==> src/rtl/manchester_decoder_pkg.sv <==
// Shared definitions for the Manchester receive path: FSM states, default
// minimum half-bit period, and the bit polarity shared with the encoder.
// Polarity follows IEEE 802.3: a mid-bit rising edge carries a 1.
package manchester_decoder_pkg;

  typedef enum logic [1:0] {
    ST_IDLE  = 2'd0,
    ST_ALIGN = 2'd1,
    ST_TRACK = 2'd2
  } state_e;

  // Smallest half-bit period (in clocks) the windows are sized for
  localparam int MIN_HALF_DEFAULT = 4;

  // Line level after a mid-bit rising edge; the encoder drives the same sense
  localparam logic MANCH_RISE_BIT = 1'b1;

  // Clamp a requested half-bit period up to the legal minimum
  function automatic logic [31:0] clamp_half(input logic [31:0] hp, input logic [31:0] min_hp);
    return (hp < min_hp) ? min_hp : hp;
  endfunction

endpackage

==> src/rtl/manchester_decoder_sync_edge.sv <==
// Synchronises the asynchronous Manchester line and flags level changes.
// Latency: SYNC_STAGES flops to the synchronised level, plus one register
// that presents the level and a rise|fall edge flag together.
module manchester_decoder_sync_edge #(
  parameter int SYNC_STAGES = 2
) (
  input  logic clk,
  input  logic rst,
  input  logic line_i,
  output logic level_o,
  output logic edge_o
);

  logic [SYNC_STAGES-1:0] sync_q;
  logic                   level_q;
  logic                   edge_q;

  // Metastability chain: line enters at bit 0, settled level at the top bit
  always_ff @(posedge clk or posedge rst) begin
    if (rst) sync_q <= '0;
    else     sync_q <= {sync_q[SYNC_STAGES-2:0], line_i};
  end

  // Level and edge registered together so the edge flag and the new level line up
  always_ff @(posedge clk or posedge rst) begin
    if (rst) begin
      level_q <= 1'b0;
      edge_q  <= 1'b0;
    end else begin
      level_q <= sync_q[SYNC_STAGES-1];
      edge_q  <= sync_q[SYNC_STAGES-1] ^ level_q;
    end
  end

  assign level_o = level_q;
  assign edge_o  = edge_q;

endmodule

==> src/rtl/manchester_decoder.sv <==
// Manchester receiver: recovers NRZ bits from mid-bit transitions, one
// data_valid strobe per bit, SYNC_STAGES+2 clocks after the line changes.
// Optional error counter is enabled by defining MANCH_ERR_CNT_EN.
module manchester_decoder
  import manchester_decoder_pkg::*;
#(
  parameter int SYNC_STAGES = 2,
  parameter int MIN_HALF    = MIN_HALF_DEFAULT
) (
  input  logic        clk,
  input  logic        rst,
  input  logic        cs,
  input  logic [31:0] half_period,
  input  logic        line_in,
  output logic        data_out,
  output logic        data_valid,
  output logic        locked,
  output logic        code_err
`ifdef MANCH_ERR_CNT_EN
  ,
  output logic [15:0] err_count
`endif
);

  state_e      state_q, state_d;
  logic [31:0] hp_q, hp_d;
  logic [31:0] cnt_q, cnt_d;
  logic        data_q, data_d;
  logic        valid_q, valid_d;
  logic        locked_q, locked_d;
  logic        err_q, err_d;

  logic        line_lvl;
  logic        line_edge;
  logic        rx_bit;
  logic [33:0] win_lo;
  logic [33:0] win_hi;
  logic [33:0] cnt_ext;
  logic        in_win;
  logic        tmo;

  manchester_decoder_sync_edge #(
    .SYNC_STAGES(SYNC_STAGES)
  ) u_sync_edge (
    .clk    (clk),
    .rst    (rst),
    .line_i (line_in),
    .level_o(line_lvl),
    .edge_o (line_edge)
  );

  // Acceptance window around the next mid-bit edge: 1.5 to 2.5 half periods.
  // 34-bit arithmetic so a huge half_period cannot wrap the window.
  assign win_lo  = {2'b00, hp_q} + {3'b000, hp_q[31:1]};
  assign win_hi  = {1'b0, hp_q, 1'b0} + {3'b000, hp_q[31:1]};
  assign cnt_ext = {2'b00, cnt_q};
  assign in_win  = line_edge && (cnt_ext >= win_lo) && (cnt_ext < win_hi);
  assign tmo     = (cnt_ext >= win_hi);
  assign rx_bit  = (line_lvl == MANCH_RISE_BIT);

  // FSM state register
  always_ff @(posedge clk or posedge rst) begin
    if (rst) state_q <= ST_IDLE;
    else     state_q <= state_d;
  end

  // FSM next state: cs low overrides any edge or timeout in the same cycle
  always_comb begin
    state_d = state_q;
    if (!cs) begin
      state_d = ST_IDLE;
    end else begin
      case (state_q)
        ST_IDLE:  if (line_edge) state_d = ST_ALIGN;
        ST_ALIGN: begin
          if (tmo)         state_d = ST_IDLE;
          else if (in_win) state_d = ST_TRACK;
        end
        ST_TRACK: if (tmo) state_d = ST_IDLE;
        default:  state_d = ST_IDLE;
      endcase
    end
  end

  // FSM outputs and datapath next values; edges before the window are
  // bit-boundary transitions and only let the counter run on
  always_comb begin
    hp_d     = hp_q;
    cnt_d    = cnt_q;
    data_d   = data_q;
    valid_d  = 1'b0;
    locked_d = locked_q;
    err_d    = 1'b0;
    if (!cs) begin
      cnt_d    = '0;
      data_d   = 1'b0;
      locked_d = 1'b0;
    end else begin
      case (state_q)
        ST_IDLE: begin
          cnt_d = '0;
          if (line_edge) hp_d = clamp_half(half_period, 32'(MIN_HALF));
        end
        ST_ALIGN, ST_TRACK: begin
          if (tmo) begin
            cnt_d    = '0;
            locked_d = 1'b0;
            err_d    = (state_q == ST_TRACK);
          end else if (in_win) begin
            cnt_d    = '0;
            valid_d  = 1'b1;
            data_d   = rx_bit;
            locked_d = 1'b1;
          end else begin
            cnt_d = (cnt_q == '1) ? cnt_q : cnt_q + 32'd1;
          end
        end
        default: begin
          cnt_d    = '0;
          locked_d = 1'b0;
        end
      endcase
    end
  end

  // Datapath and output registers
  always_ff @(posedge clk or posedge rst) begin
    if (rst) begin
      hp_q     <= 32'(MIN_HALF);
      cnt_q    <= '0;
      data_q   <= 1'b0;
      valid_q  <= 1'b0;
      locked_q <= 1'b0;
      err_q    <= 1'b0;
    end else begin
      hp_q     <= hp_d;
      cnt_q    <= cnt_d;
      data_q   <= data_d;
      valid_q  <= valid_d;
      locked_q <= locked_d;
      err_q    <= err_d;
    end
  end

  assign data_out   = data_q;
  assign data_valid = valid_q;
  assign locked     = locked_q;
  assign code_err   = err_q;

`ifdef MANCH_ERR_CNT_EN
  logic [15:0] err_cnt_q;

  // Saturating count of tracking losses; survives cs, cleared only by rst
  always_ff @(posedge clk or posedge rst) begin
    if (rst)                               err_cnt_q <= '0;
    else if (err_d && (err_cnt_q != '1))   err_cnt_q <= err_cnt_q + 16'd1;
  end

  assign err_count = err_cnt_q;
`endif

endmodule

==> config.mk <==
export PLATFORM = asap7
export DESIGN_NAME = manchester_decoder
export DESIGN_NICKNAME = d
export VERILOG_FILES = /design/src/rtl/manchester_decoder_pkg.sv /design/src/rtl/manchester_decoder_sync_edge.sv /design/src/rtl/manchester_decoder.sv
export SDC_FILE = /design/constraint.sdc
export NUM_CORES = 1
export LEC_CHECK = 0
export BUFFER_PORTS_ARGS = -buffer_cell BUFx2_ASAP7_75t_R
export CAP_MARGIN = 40
export CORE_ASPECT_RATIO = 0.9
export CORE_UTILIZATION = 40
export CORNER = BC
export DETAILED_ROUTE_END_ITERATION = 8
export GPL_TIMING_DRIVEN = 0
export PLACE_DENSITY = 0.56
export SYNTH_ARGS = -nofsm -noshare
export SYNTH_HDL_FRONTEND = slang
export SYNTH_HIERARCHICAL = 1
export SYNTH_MINIMUM_KEEP_SIZE = 0
export SYNTH_SLANG_ARGS = --single-unit
==> constraint.sdc <==
# times in ps, capacitances in fF
create_clock -name clk -period 680 [get_ports clk]
set_input_delay 136 -clock clk [delete_from_list [all_inputs] [get_ports clk]]
set_output_delay 136 -clock clk [all_outputs]
set_load 0.5 [all_outputs]
# Word-level counts from Yosys, hierarchy flattened
# Index checks and enable logic that the tools add are counted.
dict set report totals {
  reg_bits 74
  inputBits 36
  out_inout_bits 4
  elab_cells 65
}
dict set report op_classes {
  addsub 3
  n_lt_le_gt_ge 4
  eq_ne 12
  muxes 27
  bitwise_logic 1
  n_reduce_logical 8
}
# cell count
set ops {}
lappend ops {{two-way mux 32 bit} 6}
lappend ops {{adder 33 x 31 -> 34 bit} 1}
lappend ops {{>= comparator 32 x 34 -> 1 bit} 1}
lappend ops {{less-than comparator 32 x 34 -> 1 bit} 1}
lappend ops {{adder 32 x 31 -> 33 bit} 1}
lappend ops {{>= comparator 32 x 33 -> 1 bit} 1}
lappend ops {{adder 32 x 1 -> 32 bit (second input constant)} 1}
lappend ops {{equality test 32 bit (second input constant)} 1}
lappend ops {{less-than comparator 32 x 3 -> 1 bit (second input constant)} 1}
lappend ops {{two-way mux 1 bit} 14}
lappend ops {{two-way mux 2 bit} 5}
lappend ops {{AND reduction 3 bit} 3}
lappend ops {{inequality test 4 bit (second input constant)} 2}
lappend ops {{case mux 2 bit (3 select lines)} 1}
lappend ops {{inequality test 5 bit (second input constant)} 1}
lappend ops {{inequality test 2 x 1 -> 1 bit (second input constant)} 2}
lappend ops {{inequality test 2 bit (second input constant)} 2}
lappend ops {{inequality test 3 x 2 -> 1 bit (second input constant)} 1}
lappend ops {{inequality test 3 bit (second input constant)} 1}
lappend ops {{equality test 2 x 1 -> 1 bit (second input constant)} 1}
lappend ops {{equality test 2 bit (second input constant)} 1}
lappend ops {{logical AND 1 bit} 2}
lappend ops {{logical NOT 2 bit} 1}
lappend ops {{case mux 1 bit (2 select lines)} 1}
lappend ops {{other kinds (3)} 3}

# Logic depth before layout (Yosys ltp)
# Gate-level depths: netlist (run 1).
dict set report logic_depth {
  word_depth 8
  mapped_depth 18
  ltp_nobuf 15
}

# Cells and area by module
# Netlist (run 1), hierarchy kept.
# mod n_inst cells_per_inst area_per_inst_um2 seq_area_each_um2
set modules_own_cells {}
lappend modules_own_cells {manchester_decoder 1 1375 165.891 26.536}
lappend modules_own_cells {manchester_decoder_sync_edge 1 11 1.954 1.516}

# Worst setup path after synthesis (run 1)
# OpenSTA, ideal clock, no wires.
dict set report synth_timing {
  path_kind {reg2reg}
  startpoint {register hp_q[2]}
  endpoint {register cnt_q[15]}
  setup_ps 14.8
  t_arrival_ps 410.4
  required_ps 665.2
  path_slack_ps 254.8
  path_stages_with_launch 19
  n_path_buf 3
  period_less_slack_ps 425.2
  cell_sequence {DFFASRHQNx1 > BUFx3 > BUFx2 > OR2x2 > FAx1 > INVx1 > MAJx2 > OA21x2 > OA31x2 > OR4x1 > AO21x1 > AND2x2 > MAJx2 > AO21x1 > AOI221x1 > OA21x2 > AND3x2 > BUFx6f > AND3x2}
}
dict set report synth_via {
  elab_chain_cells 8
  elab_cells_between_ends 12
  cone_classes {add/sub: 2; order compare: 3; eq/ne: 1; mux: 4; reduce/logical: 2}
}
# item line
set synth_rtl {}
lappend synth_rtl {{start, declared} manchester_decoder.sv:26} ;# logic [31:0] hp_q, hp_d;
lappend synth_rtl {{start signal, assigned} manchester_decoder.sv:129} ;# hp_q <= 32'(MIN_HALF);
lappend synth_rtl {{start signal, assigned} manchester_decoder.sv:136} ;# hp_q <= hp_d;
lappend synth_rtl {{adder 32 x 31 -> 33 bit} manchester_decoder.sv:54} ;# assign win_lo = {2'b00, hp_q} + {3'b000, hp_q[31:1]};
lappend synth_rtl {{>= comparator 32 x 33 -> 1 bit} manchester_decoder.sv:57} ;# assign in_win = line_edge && (cnt_ext >= win_lo) && (cnt_ext < win_hi);
lappend synth_rtl {{logical AND 1 bit (2 in series)} manchester_decoder.sv:57}
lappend synth_rtl {{two-way mux 32 bit} manchester_decoder.sv:109} ;# end else if (in_win) begin
lappend synth_rtl {{two-way mux 32 bit} manchester_decoder.sv:105} ;# if (tmo) begin
lappend synth_rtl {{two-way mux 32 bit} manchester_decoder.sv:99} ;# case (state_q)
lappend synth_rtl {{two-way mux 32 bit} manchester_decoder.sv:94} ;# if (!cs) begin
lappend synth_rtl {{end signal, assigned} manchester_decoder.sv:137} ;# cnt_q <= cnt_d;
lappend synth_rtl {{end, declared} manchester_decoder.sv:27} ;# logic [31:0] cnt_q, cnt_d;
# Parallel ways exist; a longest one is shown, timed or not.
# A chain may end at the register's enable or synchronous reset.

# Final worst setup path (run 1)
dict set report layout_timing {
  startpoint {register hp_q[2]}
  endpoint {register cnt_q[26]}
}
# The elaborated chain is that of the path after synthesis.

==> impl_metrics.yaml, run 1 <==
run_status:
  status: "completed"
synth:
  synth_top_cells_by_count: "AO21x1 (128), XNOR2x2 (107), BUFx2 (104)"
  syn_area_um2: 168
  async_reset_ff_share_pct: 100
  synth_area_leader_cell: "DFFASRHQNx1"
  ys_seq_area_share_pct: 16.7
  ys.flop_type: "DFFASRHQNx1"
  synth_seq_cells: 74
  ys_types: 48
  syn_inst: 1386
  syn-mean-instance-area_um2: 0.121
  yosys_warnings: 33
  yosysMostFrequentCell: "AO21x1"
  synthTopCellsByArea: "DFFASRHQNx1 (17%), XNOR2x2 (10%), AO21x1 (6.7%), OA21x2 (5.3%), BUFx2 (4.5%)"
  synth_top_area_share_pct: 16.7
critical_path:
  rr_worst_depth: 18
  worstPathArrival_ps: 516
  critPathRequiredTime_ps: 721
  crit_chain: "BUFx3, BUFx2, OR2x2, FAx1, INVx1, MAJx2, OA21x2, OR4x1, AO21x1, NAND3x1, AND4x1, AND5x1, AND3x1, AOI221x1, OA21x2, AND3x2, BUFx6f, AND2x4"
  r2r_slack_ps: 206
  r2r_start: "hp_q[2]"
  path_buf_inv: 4
  crit_top_cell: "OA21x2"
  cpPeakStageDelay_ps: 39
  crit_fanout: 10
  critical_path.slowest_cell: "DFFASRHQNx1"
  cp-end-kind: "flop"
  rr_endpoint: "cnt_q[26]"
  start_kind: "flop"
  cp_top_family: "simple AND/OR/NAND/NOR gates"
  worst-setup-path-type: "flop to flop"
sta:
  rsz0062_at_grt: "false"
  fin_worst_skew_ps: 3.29
  timing.final.crit_share_pct: 69.8
  setup_viol: 0
  layout_min_cycle_time_ps: 474
  hold_viol: 0
  finalWorstSetupSlack_ps: 206
  setup-tns-final_ps: 0
  fmax_ghz: 2.11
  slew_headroom_pct: 55.4
  worst-slew-pin-transition_ps: 143
  report.final.slew_viol_count: 0
  hold_slack_ps: 32.1
route:
  routedWlPerCell_um: 2.75
  routed-wl-m3_um: 2060
  drt-initial-drc-count: 401
  m4_length_um: 421
  routed_wl_um: 4550
  vias_per_cell: 8.47
  wl_m2_um: 2020
  drc: 0
  num_vias: 14000
  drtAntennaViolNets: 0
  dr.pass1.iters: 5
clock_network:
  h-tree-depth: 3
  cts_tree: "built"
  cts_resized: 0
  clk_pin_slew_worst_paths_ps: 13
  post-cts-setup-buffer-count: 0
  cts_hold_buf: 0
  clk-insertion-delay-late_ps: 45
  clockBufferDepth: 2
  cts_root_buf: "BUFx8"
  cts.sinks: 74
  numCtsBuffers: 9
pwr:
  peakVddDrop_v: 0.00215
  p_total_uw: 1860
  power_leakage_uw: 0.115
  power_density_nw_per_um2: 10300
grt:
  grt_pass1_wl_um: 6780
  grt_util_m3_pct: 19.8
  overflow: 0
  grtUsagem2_pct: 28.4
  grt_usage_pct: 10.7
  grt_busiest_layer: "M2"
  grt_use_m4_pct: 2.54
  grt_pass1_vias: 11900
  grt_max_degree: 37
floorplanning:
  die_w_um: 23.6
  floorplan.initialDensity_pct: 40.6
  io_pins: 40
  die_h_um: 21.4
  fp-row-count: 71
  core_um2: 413
  die-area_um2: 506
placement:
  dp_cells: 1640
  gp_congestion: 0.592
  io_buffers: 39
  pre_cts_ws_ps: 212
  dp_hpwl_um: 3700
finish:
  nets: 1546
  final_cells: 1656
  n_antenna_cell: 0
  area_delta_synth_final_pct: 7.52
  drive_gt1_share_pct: 43.7
job:
  maxCapViolCount: 0
hold_path:
  hold_start: "u_sync_edge/sync_q[0]"
  whs_endpoint: "u_sync_edge/sync_q[1]"
  min_path_cells: 1
  hold_class: "flop to flop"
-- cells by family (layout without fill, tap and decap cells) --
logic type	after synthesis	in the layout	synth area share, %
flip-flops	74	74	16.7
buffers and inverters	204	260	7.59
AO/OA/AOI/OAI	447	447	31.4
AND/OR/NAND/NOR	486	486	28.0
XOR/XNOR	154	154	14.7
other	2	74	0.0521
adder cells (fa/ha/maj)	19	19	1.53
-- report_power, final --
part           leakage (uW)  internal (uW)  total (uW)  switching (uW)
clock               0.00179           66.9         134            67.5
sequential          0.00819            150         165            14.8
combinational         0.105            770        1560             792
total                 0.115            987        1860             875
-- how the worst max path moves through the flow --
stage	from	endpoint	slack, ps	cells after the start
after floorplan	hp_q[2]	cnt_q[15]	255	18
after CTS	hp_q[2]	cnt_q[29]	207	18
after global routing	hp_q[2]	cnt_q[26]	192	18
final	hp_q[2]	cnt_q[26]	206	18
after global placement	hp_q[2]	cnt_q[27]	215	18
after detailed placement	hp_q[2]	cnt_q[27]	212	18
-- layout make-up --
cell class / count / area [um2]
well taps: 142 / 4.14
flip-flops and latches: 74 / 28.1
multi-input cells: 1106 / 127
inverters: 86 / 3.78
tie cells: 74 / 3.24
clock buffers: 10 / 1.65
repair buffers: 40 / 3.16
plain buffers: 118 / 8.98
fillers: 2209 / 233
clock inverters: 6 / 0.510
-- cells in the final DEF, fill, tap and decap left out, drive strengths merged, types with 3 or more instances in the layout --
| master | Yosys | layout |
|---|---|---|
| OA222 | 3 | 3 |
| AO32 | 19 | 19 |
| OA22 | 19 | 19 |
| OA211 | 32 | 32 |
| OAI21 | 30 | 30 |
| OA33 | 4 | 4 |
| AND3 | 39 | 39 |
| AO211 | 4 | 4 |
| INV | 86 | 92 |
| AO221 | 27 | 27 |
| NOR3 | 8 | 8 |
| AO22 | 24 | 24 |
| BUF | 118 | 168 |
| AND4 | 15 | 15 |
| AO31 | 4 | 4 |
| OR5 | 16 | 16 |
| NOR2 | 38 | 38 |
| OR2 | 69 | 69 |
| DFFASRHQN | 74 | 74 |
| AOI211 | 6 | 6 |
| XNOR2 | 109 | 109 |
| AOI221 | 4 | 4 |
| TIEHI | 2 | 74 |
| AND5 | 8 | 8 |
| AO222 | 5 | 5 |
| AND2 | 75 | 75 |
| AOI22 | 17 | 17 |
| MAJ | 18 | 18 |
| AOI21 | 13 | 13 |
| OR3 | 84 | 84 |
| OAI22 | 13 | 13 |
| NAND3 | 13 | 13 |
| OR4 | 58 | 58 |
| OA21 | 87 | 87 |
| OA31 | 6 | 6 |
| AO21 | 128 | 128 |
| XOR2 | 45 | 45 |
| NAND2 | 63 | 63 |
-- per-stage QoR --
step	area (um2)	util, %
after CTS	180	43.7
after detailed placement	178	43.2
after global placement	178	43.1
after floorplan	171	-
after global routing	180	43.7
final	180	43.7
-- registers in the layout (all words and copies together) (netlist names) --
register             flops
cnt_q                   32
code_err                 1
data_out                 1
data_valid               1
hp_q                    32
locked                   1
state_q                  2
u_sync_edge/edge_o       1
u_sync_edge/level_o      1
u_sync_edge/sync_q       2
-- layer usage --
| metal | share of wire [%] | vias to the layer above |
|---|---|---|
| M5 | 1.2 | 0 |
| M3 | 45 | 819 |
| M7 | 0 | - |
| M6 | 0 | 0 |
| M1 | - | 5215 |
| M2 | 44 | 7936 |
| M4 | 9.3 | 58 |
(Power assumes the default switching activity.)
==> run 2, diff against run 1 <==
ABC_AREA = 1   (was not set)
PLACE_DENSITY = 0.58   (was 0.56)
clock period = 430 ps   (was 680 ps; I/O delays follow)
==> run 2 against run 1 <==
Compared with the run above: synthesized cell count is 32% higher; clock power grew 80%; clock skew shrank 0.24 ps; area after synthesis increased by 19%; sequential share of layout area down 3.0 points; critical endpoint is now cnt_q[30]; highest routed layer unchanged.
==> impl_metrics.yaml, run 2 <==
synth:
  yosysMostFrequentCell: "NOR2x1"
  synth_top_cells_by_count: "NOR2x1 (273), INVx1 (265), NAND2x1 (243)"
  syn_area_um2: 200
  synthTopCellsByArea: "DFFASRHQNx1 (14%), OAI21x1 (13%), AOI21x1 (12%), NOR2x1 (12%), NAND2x1 (11%)"
  async_reset_ff_share_pct: 100
  ys_seq_area_share_pct: 14.0
  synth_seq_cells: 74
  ys.flop_type: "DFFASRHQNx1"
  ys_types: 39
  yosys_warnings: 33
  syn_inst: 1835
  syn-mean-instance-area_um2: 0.109
  synth_top_area_share_pct: 14.0
  synth_area_leader_cell: "DFFASRHQNx1"
pwr:
  peakVddDrop_v: 0.00385
  power_density_nw_per_um2: 17400
  pwr-share-comb_pct: 87.4
  p_switching_uw: 2240
  power_leakage_uw: 0.137
  p_total_uw: 3880
  seq_power_share_pct: 6.4
  p_sw_share_pct: 57.6
  p_int_uw: 1650
  clockPowerShare_pct: 6.2
floorplanning:
  floorplan.initialDensity_pct: 40.4
  die_w_um: 25.6
  fp-row-count: 78
  io_pins: 40
  die-area_um2: 595
  core_um2: 496
  die_h_um: 23.2
finish:
  fillers: 2667
  nets: 2086
  final_common_cell: "NOR2x1"
  n_antenna_cell: 0
  final_core_util_pct: 45.0
  drive_gt1_share_pct: 24.2
  final_cell_mix: "NOR2x1 (271), INVx1 (260), NAND2x1 (238)"
  area_delta_synth_final_pct: 11.4
  reg.largest.list: "cnt_q: 32 flops, hp_q: 32 flops"
clock_network:
  clk-insertion-delay-late_ps: 45
  numCtsBuffers: 9
  h-tree-depth: 3
  cts.sinks: 74
  cts_tree: "built"
  clk_pin_slew_worst_paths_ps: 14
  clockBufferDepth: 2
  cts_root_buf: "BUFx8"
sta:
  fmax_ghz: 2.33
  timing.final.crit_share_pct: 99.8
  setup_viol: 0
  layout_min_cycle_time_ps: 429
  report.final.slew_viol_count: 0
  slew_headroom_pct: 71.6
  fin_worst_skew_ps: 3.05
  rsz0062_at_grt: "true"
  hold_viol: 0
  worst-slew-pin-transition_ps: 90.8
route:
  num_vias: 15600
  drc: 0
  routedWlPerCell_um: 2.24
  routed_wl_um: 4940
  dr.pass1.iters: 4
  vias_per_cell: 7.08
  drtAntennaViolNets: 0
  drt-initial-drc-count: 106
placement:
  io_buffers: 39
  dp_hpwl_um: 4380
  gp_congestion: 0.583
critical_path:
  critPathRequiredTime_ps: 461
  cpPeakStageDelay_ps: 46
  crit_fanout: 5
  cp-end-kind: "flop"
  critical_path.slowest_cell: "DFFASRHQNx1"
  start_kind: "flop"
  crit_top_cell: "OAI21x1"
  worst-setup-path-type: "flop to flop"
  worstPathArrival_ps: 460
job:
  maxCapViolCount: 0
grt:
  grt_max_degree: 35
  grt_usage_pct: 10.2
  grt_pass1_wl_um: 7430
  grt_pass1_vias: 13800
  overflow: 0
run_status:
  status: "completed"
hold_path:
  hold_class: "flop to flop"
run 2: layout make-up:
| cell class | count | area, um2 | area share (%) |
|---|---|---|---|
| multi-input cells | 1418 | 154 | 68.8 |
| flip-flops and latches | 74 | 28.1 | 12.6 |
| inverters | 274 | 12.2 | 5.48 |
| repair buffers | 131 | 11.9 | 5.32 |
| plain buffers | 67 | 7.19 | 3.22 |
| well taps | 156 | 4.55 | 2.04 |
| tie cells | 74 | 3.24 | 1.45 |
| clock buffers | 11 | 2.04 | 0.914 |
| clock inverters | 5 | 0.423 | 0.189 |
run 2: logic make-up (layout without fill, tap and decap cells):
logic type                 Yosys count  after routing  synth area share [%]
AOI/OAI and AO/OA                  527            527                  29.8
xor gates and xnor gates           111            111                  8.91
adders and majority gates            9              9                 0.626
buffers and inverters              341            488                  9.57
DFF                                 74             74                  14.0
other                                2             74                0.0436
and+or+nand+nor                    771            771                  37.0
run 2: worst max-delay path: cells and delay by family, from the launching register on:
| kind | cells | cell delay (ps) |
|---|---|---|
| buf+inv | 9 | 139 |
| flops | 1 | 46 |
| fa+ha+maj | 1 | 21 |
| simple gates | 10 | 108 |
| compound gates | 6 | 83 |
run 2: worst paths after layout:
kind                                        from  slack (ps)  cells past startpoint                     to
max                                      hp_q[2]         0.9                     26              cnt_q[30]
min                        u_sync_edge/sync_q[0]          33                      1  u_sync_edge/sync_q[1]
max reg2reg                              hp_q[2]         0.9                     26              cnt_q[30]
min reg2reg                u_sync_edge/sync_q[0]          33                      1  u_sync_edge/sync_q[1]
max in group asynchronous                    rst         327                      3              cnt_q[24]
min in group asynchronous                    rst          43                      2  u_sync_edge/sync_q[1]
run 2: stage by stage:
step	hold slack [ps]	cell area [um2]	worst slack, ps	cells	TNS (ps)
6_report	32.5	223	0.866	2210	0
5_1_grt	33.3	223	-14.0	2210	-319
4_1_cts	32.3	218	0.634	2156	0
3_5_place_dp	33.9	212	-78.3	2105	-2137
3_3_place_gp	32.7	211	-96.8	2102	-2743
2_1_floorplan	30.8	204	-9.01	1907	-131
run 2: power by group through the flow:
stage          clock network, uW  logic (uW)  registers, uW
4_1_cts                      245        3280            249
2_1_floorplan                  0        2930            256
3_3_place_gp                   0        3170            259
5_1_grt                      253        3540            250
6_report                     241        3390            248
3_5_place_dp                   0        3200            259
run 2: repair_timing:
| action | CTS | global route |
|---|---|---|
| setup endpoints to repair | 37 | 32 |
| resized for setup | 7 | 10 |
| setup buffers | 34 | 54 |
| hold buffers | 0 | 0 |
| gates cloned | 1 | 0 |
| pin swaps | 16 | 61 |
run 2: layer usage:
layer	routed length [um]	global-route usage (%)	vias up	share of wire [%]
M7	0	0	-	0
M6	0	0	0	0
M5	44	1.33	0	0.89
M4	461	1.75	41	9.3
M3	2400	20.5	675	49
M2	2040	25.8	8700	41
M1	-	-	6223	-
==> run 3, diff against run 2 <==
CELL_PAD_IN_SITES_DETAIL_PLACEMENT = 0   (was not set)
CELL_PAD_IN_SITES_GLOBAL_PLACEMENT = 1   (was not set)
CORE_ASPECT_RATIO = 1.25   (was 0.9)
PLACE_DENSITY = 0.7   (was 0.58)
==> run 3 against run 2 <==
Compared with the run above: clock skew increased by 0.90 ps; non-clock buffer count fell by 30; the run now ends with setup timing unresolved; critical endpoint unchanged; global-route usage rose by 0.80 points.
==> impl_metrics.yaml, run 3 (synthesis results as in run 2) <==
run_status:
  status: "finished, violations left"
  violations: "setup timing"
floorplanning:
  core_um2: 496
  die_h_um: 27.0
  fp-row-count: 92
  io_pins: 40
  die-area_um2: 595
  die_w_um: 22.0
  floorplan.initialDensity_pct: 40.4
hold_path:
  hold_class: "flop to flop"
  whs_endpoint: "u_sync_edge/sync_q[1]"
  hold_start: "u_sync_edge/sync_q[0]"
  min_path_cells: 1
critical_path:
  cp-end-kind: "flop"
  start_kind: "flop"
  cp_top_family: "simple AND/OR/NAND/NOR gates"
  crit_fanout: 10
  rr_endpoint: "cnt_q[30]"
  cp-startpoint: "hp_q[11]"
  rr_worst_depth: 23
  r2r_slack_ps: -2
  worstPathArrival_ps: 464
  critPathRequiredTime_ps: 462
  crit_chain: "BUFx6f, XOR2x2, INVx2, NOR2x1, NAND2x1, NOR2x1, OAI21x1, AOI21x1, BUFx3, OAI21x1, AOI21x1, NOR2x1, NAND2x1, NOR2x1, NAND2x1, NOR2x1, OAI21x1, NAND2x2, AOI21x1, BUFx6f, NAND2x2, BUFx12f, NOR2x2"
  cpPeakStageDelay_ps: 43
  r2r_start: "hp_q[11]"
  path_buf_inv: 5
  critical_path.slowest_cell: "DFFASRHQNx1"
  crit_top_cell: "NOR2x1"
  worst-setup-path-type: "flop to flop"
grt:
  grtUsagem2_pct: 22.5
  grt_usage_pct: 11.0
  grt_max_degree: 34
  grt_pass1_vias: 14200
  overflow: 0
  grt_busiest_layer: "M3"
  grt_util_m3_pct: 26.2
  grt_pass1_wl_um: 7970
  grt_use_m4_pct: 1.90
placement:
  dp_cells: 2133
  pre_cts_ws_ps: -78.1
  io_buffers: 39
  gp_congestion: 0.583
  placed_area_um2: 213
  dp_hpwl_um: 4660
finish:
  reg.largest.list: "cnt_q: 32 flops, hp_q: 32 flops"
  final_cells: 2208
  final_common_cell: "NOR2x1"
  multi_input_comb_area_um2: 153
  ff_latch_area_um2: 28.1
  final_cell_mix: "NOR2x1 (273), INVx1 (261), NAND2x1 (238)"
  area_delta_synth_final_pct: 10.2
  finalInstanceArea_um2: 221
  n_antenna_cell: 0
  final_core_util_pct: 44.5
  fillers: 2850
  drive_gt1_share_pct: 22.8
  nets: 2056
sta:
  hold_slack_ps: 32.7
  layout_min_cycle_time_ps: 432
  rsz0062_at_grt: "true"
  fmax_ghz: 2.31
  worst-slew-pin-transition_ps: 94.5
  slew_headroom_pct: 70.5
  report.final.slew_viol_count: 0
  fin_worst_skew_ps: 3.95
  setup_viol: 16
  timing.final.crit_share_pct: 101
  hold_viol: 0
  finalWorstSetupSlack_ps: -2.37
pwr:
  power_density_nw_per_um2: 17300
  peakVddDrop_v: 0.00363
  power_leakage_uw: 0.134
route:
  drc: 0
  drtAntennaViolNets: 0
  num_vias: 15600
  vias_per_cell: 7.06
  dr.pass1.iters: 4
  routed_wl_um: 5340
  drt-initial-drc-count: 177
  routedWlPerCell_um: 2.42
clock_network:
  numCtsBuffers: 9
  clockBufferDepth: 2
  cts_tree: "built"
  cts_root_buf: "BUFx8"
  clk-insertion-delay-late_ps: 46
  cts.sinks: 74
  clk_pin_slew_worst_paths_ps: 14
  h-tree-depth: 3
job:
  maxCapViolCount: 0
## run 3: cell types whose count changed in the layout (fill, tap and decap cells not counted), sizes merged
cell  change
INV       +1
BUF      -31
## run 3: routing by layer
layer | share of wire [%] | routed length, um | up-vias
M7 | 0 | 0 | -
M5 | 1.5 | 82 | 0
M2 | 36 | 1920 | 8835
M4 | 4.8 | 254 | 59
M6 | 0 | 0 | 0
M1 | - | - | 6164
M3 | 58 | 3080 | 537
## run 3: through the flow
stage | TNS [ps] | power (uW)
2_1_floorplan | -131 | 3180
3_3_place_gp | -2853 | 3450
3_5_place_dp | -2144 | 3480
4_1_cts | 0 | 3800
5_1_grt | -420 | 3970
6_report | -26.0 | 3820
## run 3: worst max-delay path by stage
stage,endpoint,slack (ps),cells past startpoint
floorplan,cnt_q[0],-9,21
global placement,cnt_q[30],-99,21
detailed placement,cnt_q[30],-78,22
CTS,cnt_q[20],0.9,22
global route,cnt_q[27],-17,23
finish,cnt_q[30],-2,23
## run 3: area by class of cell
class,instances,area share [%]
clock inverters,6,0.231
clock buffers,10,0.746
plain buffers,67,3.24
tie cells,74,1.47
multi-input cells,1418,69.4
flip-flops and latches,74,12.7
inverters,274,5.53
repair buffers,101,4.22
well taps,184,2.43
## run 3: repair_timing
item / CTS / global route
gates cloned: 1 / 0
endpoints found under the setup margin: 37 / 34
pin swaps: 20 / 25
setup buffers: 43 / 15
hold buffers: 0 / 0
gates resized for setup: 10 / 1
## run 3: where the power goes
group / internal (uW) / total [uW] / switching [uW] / leakage, uW
sequential: 230 / 248 / 17.8 / 0.00806
clock: 106 / 219 / 114 / 0.00179
combinational: 1240 / 3350 / 2120 / 0.124
total: 1570 / 3820 / 2250 / 0.134
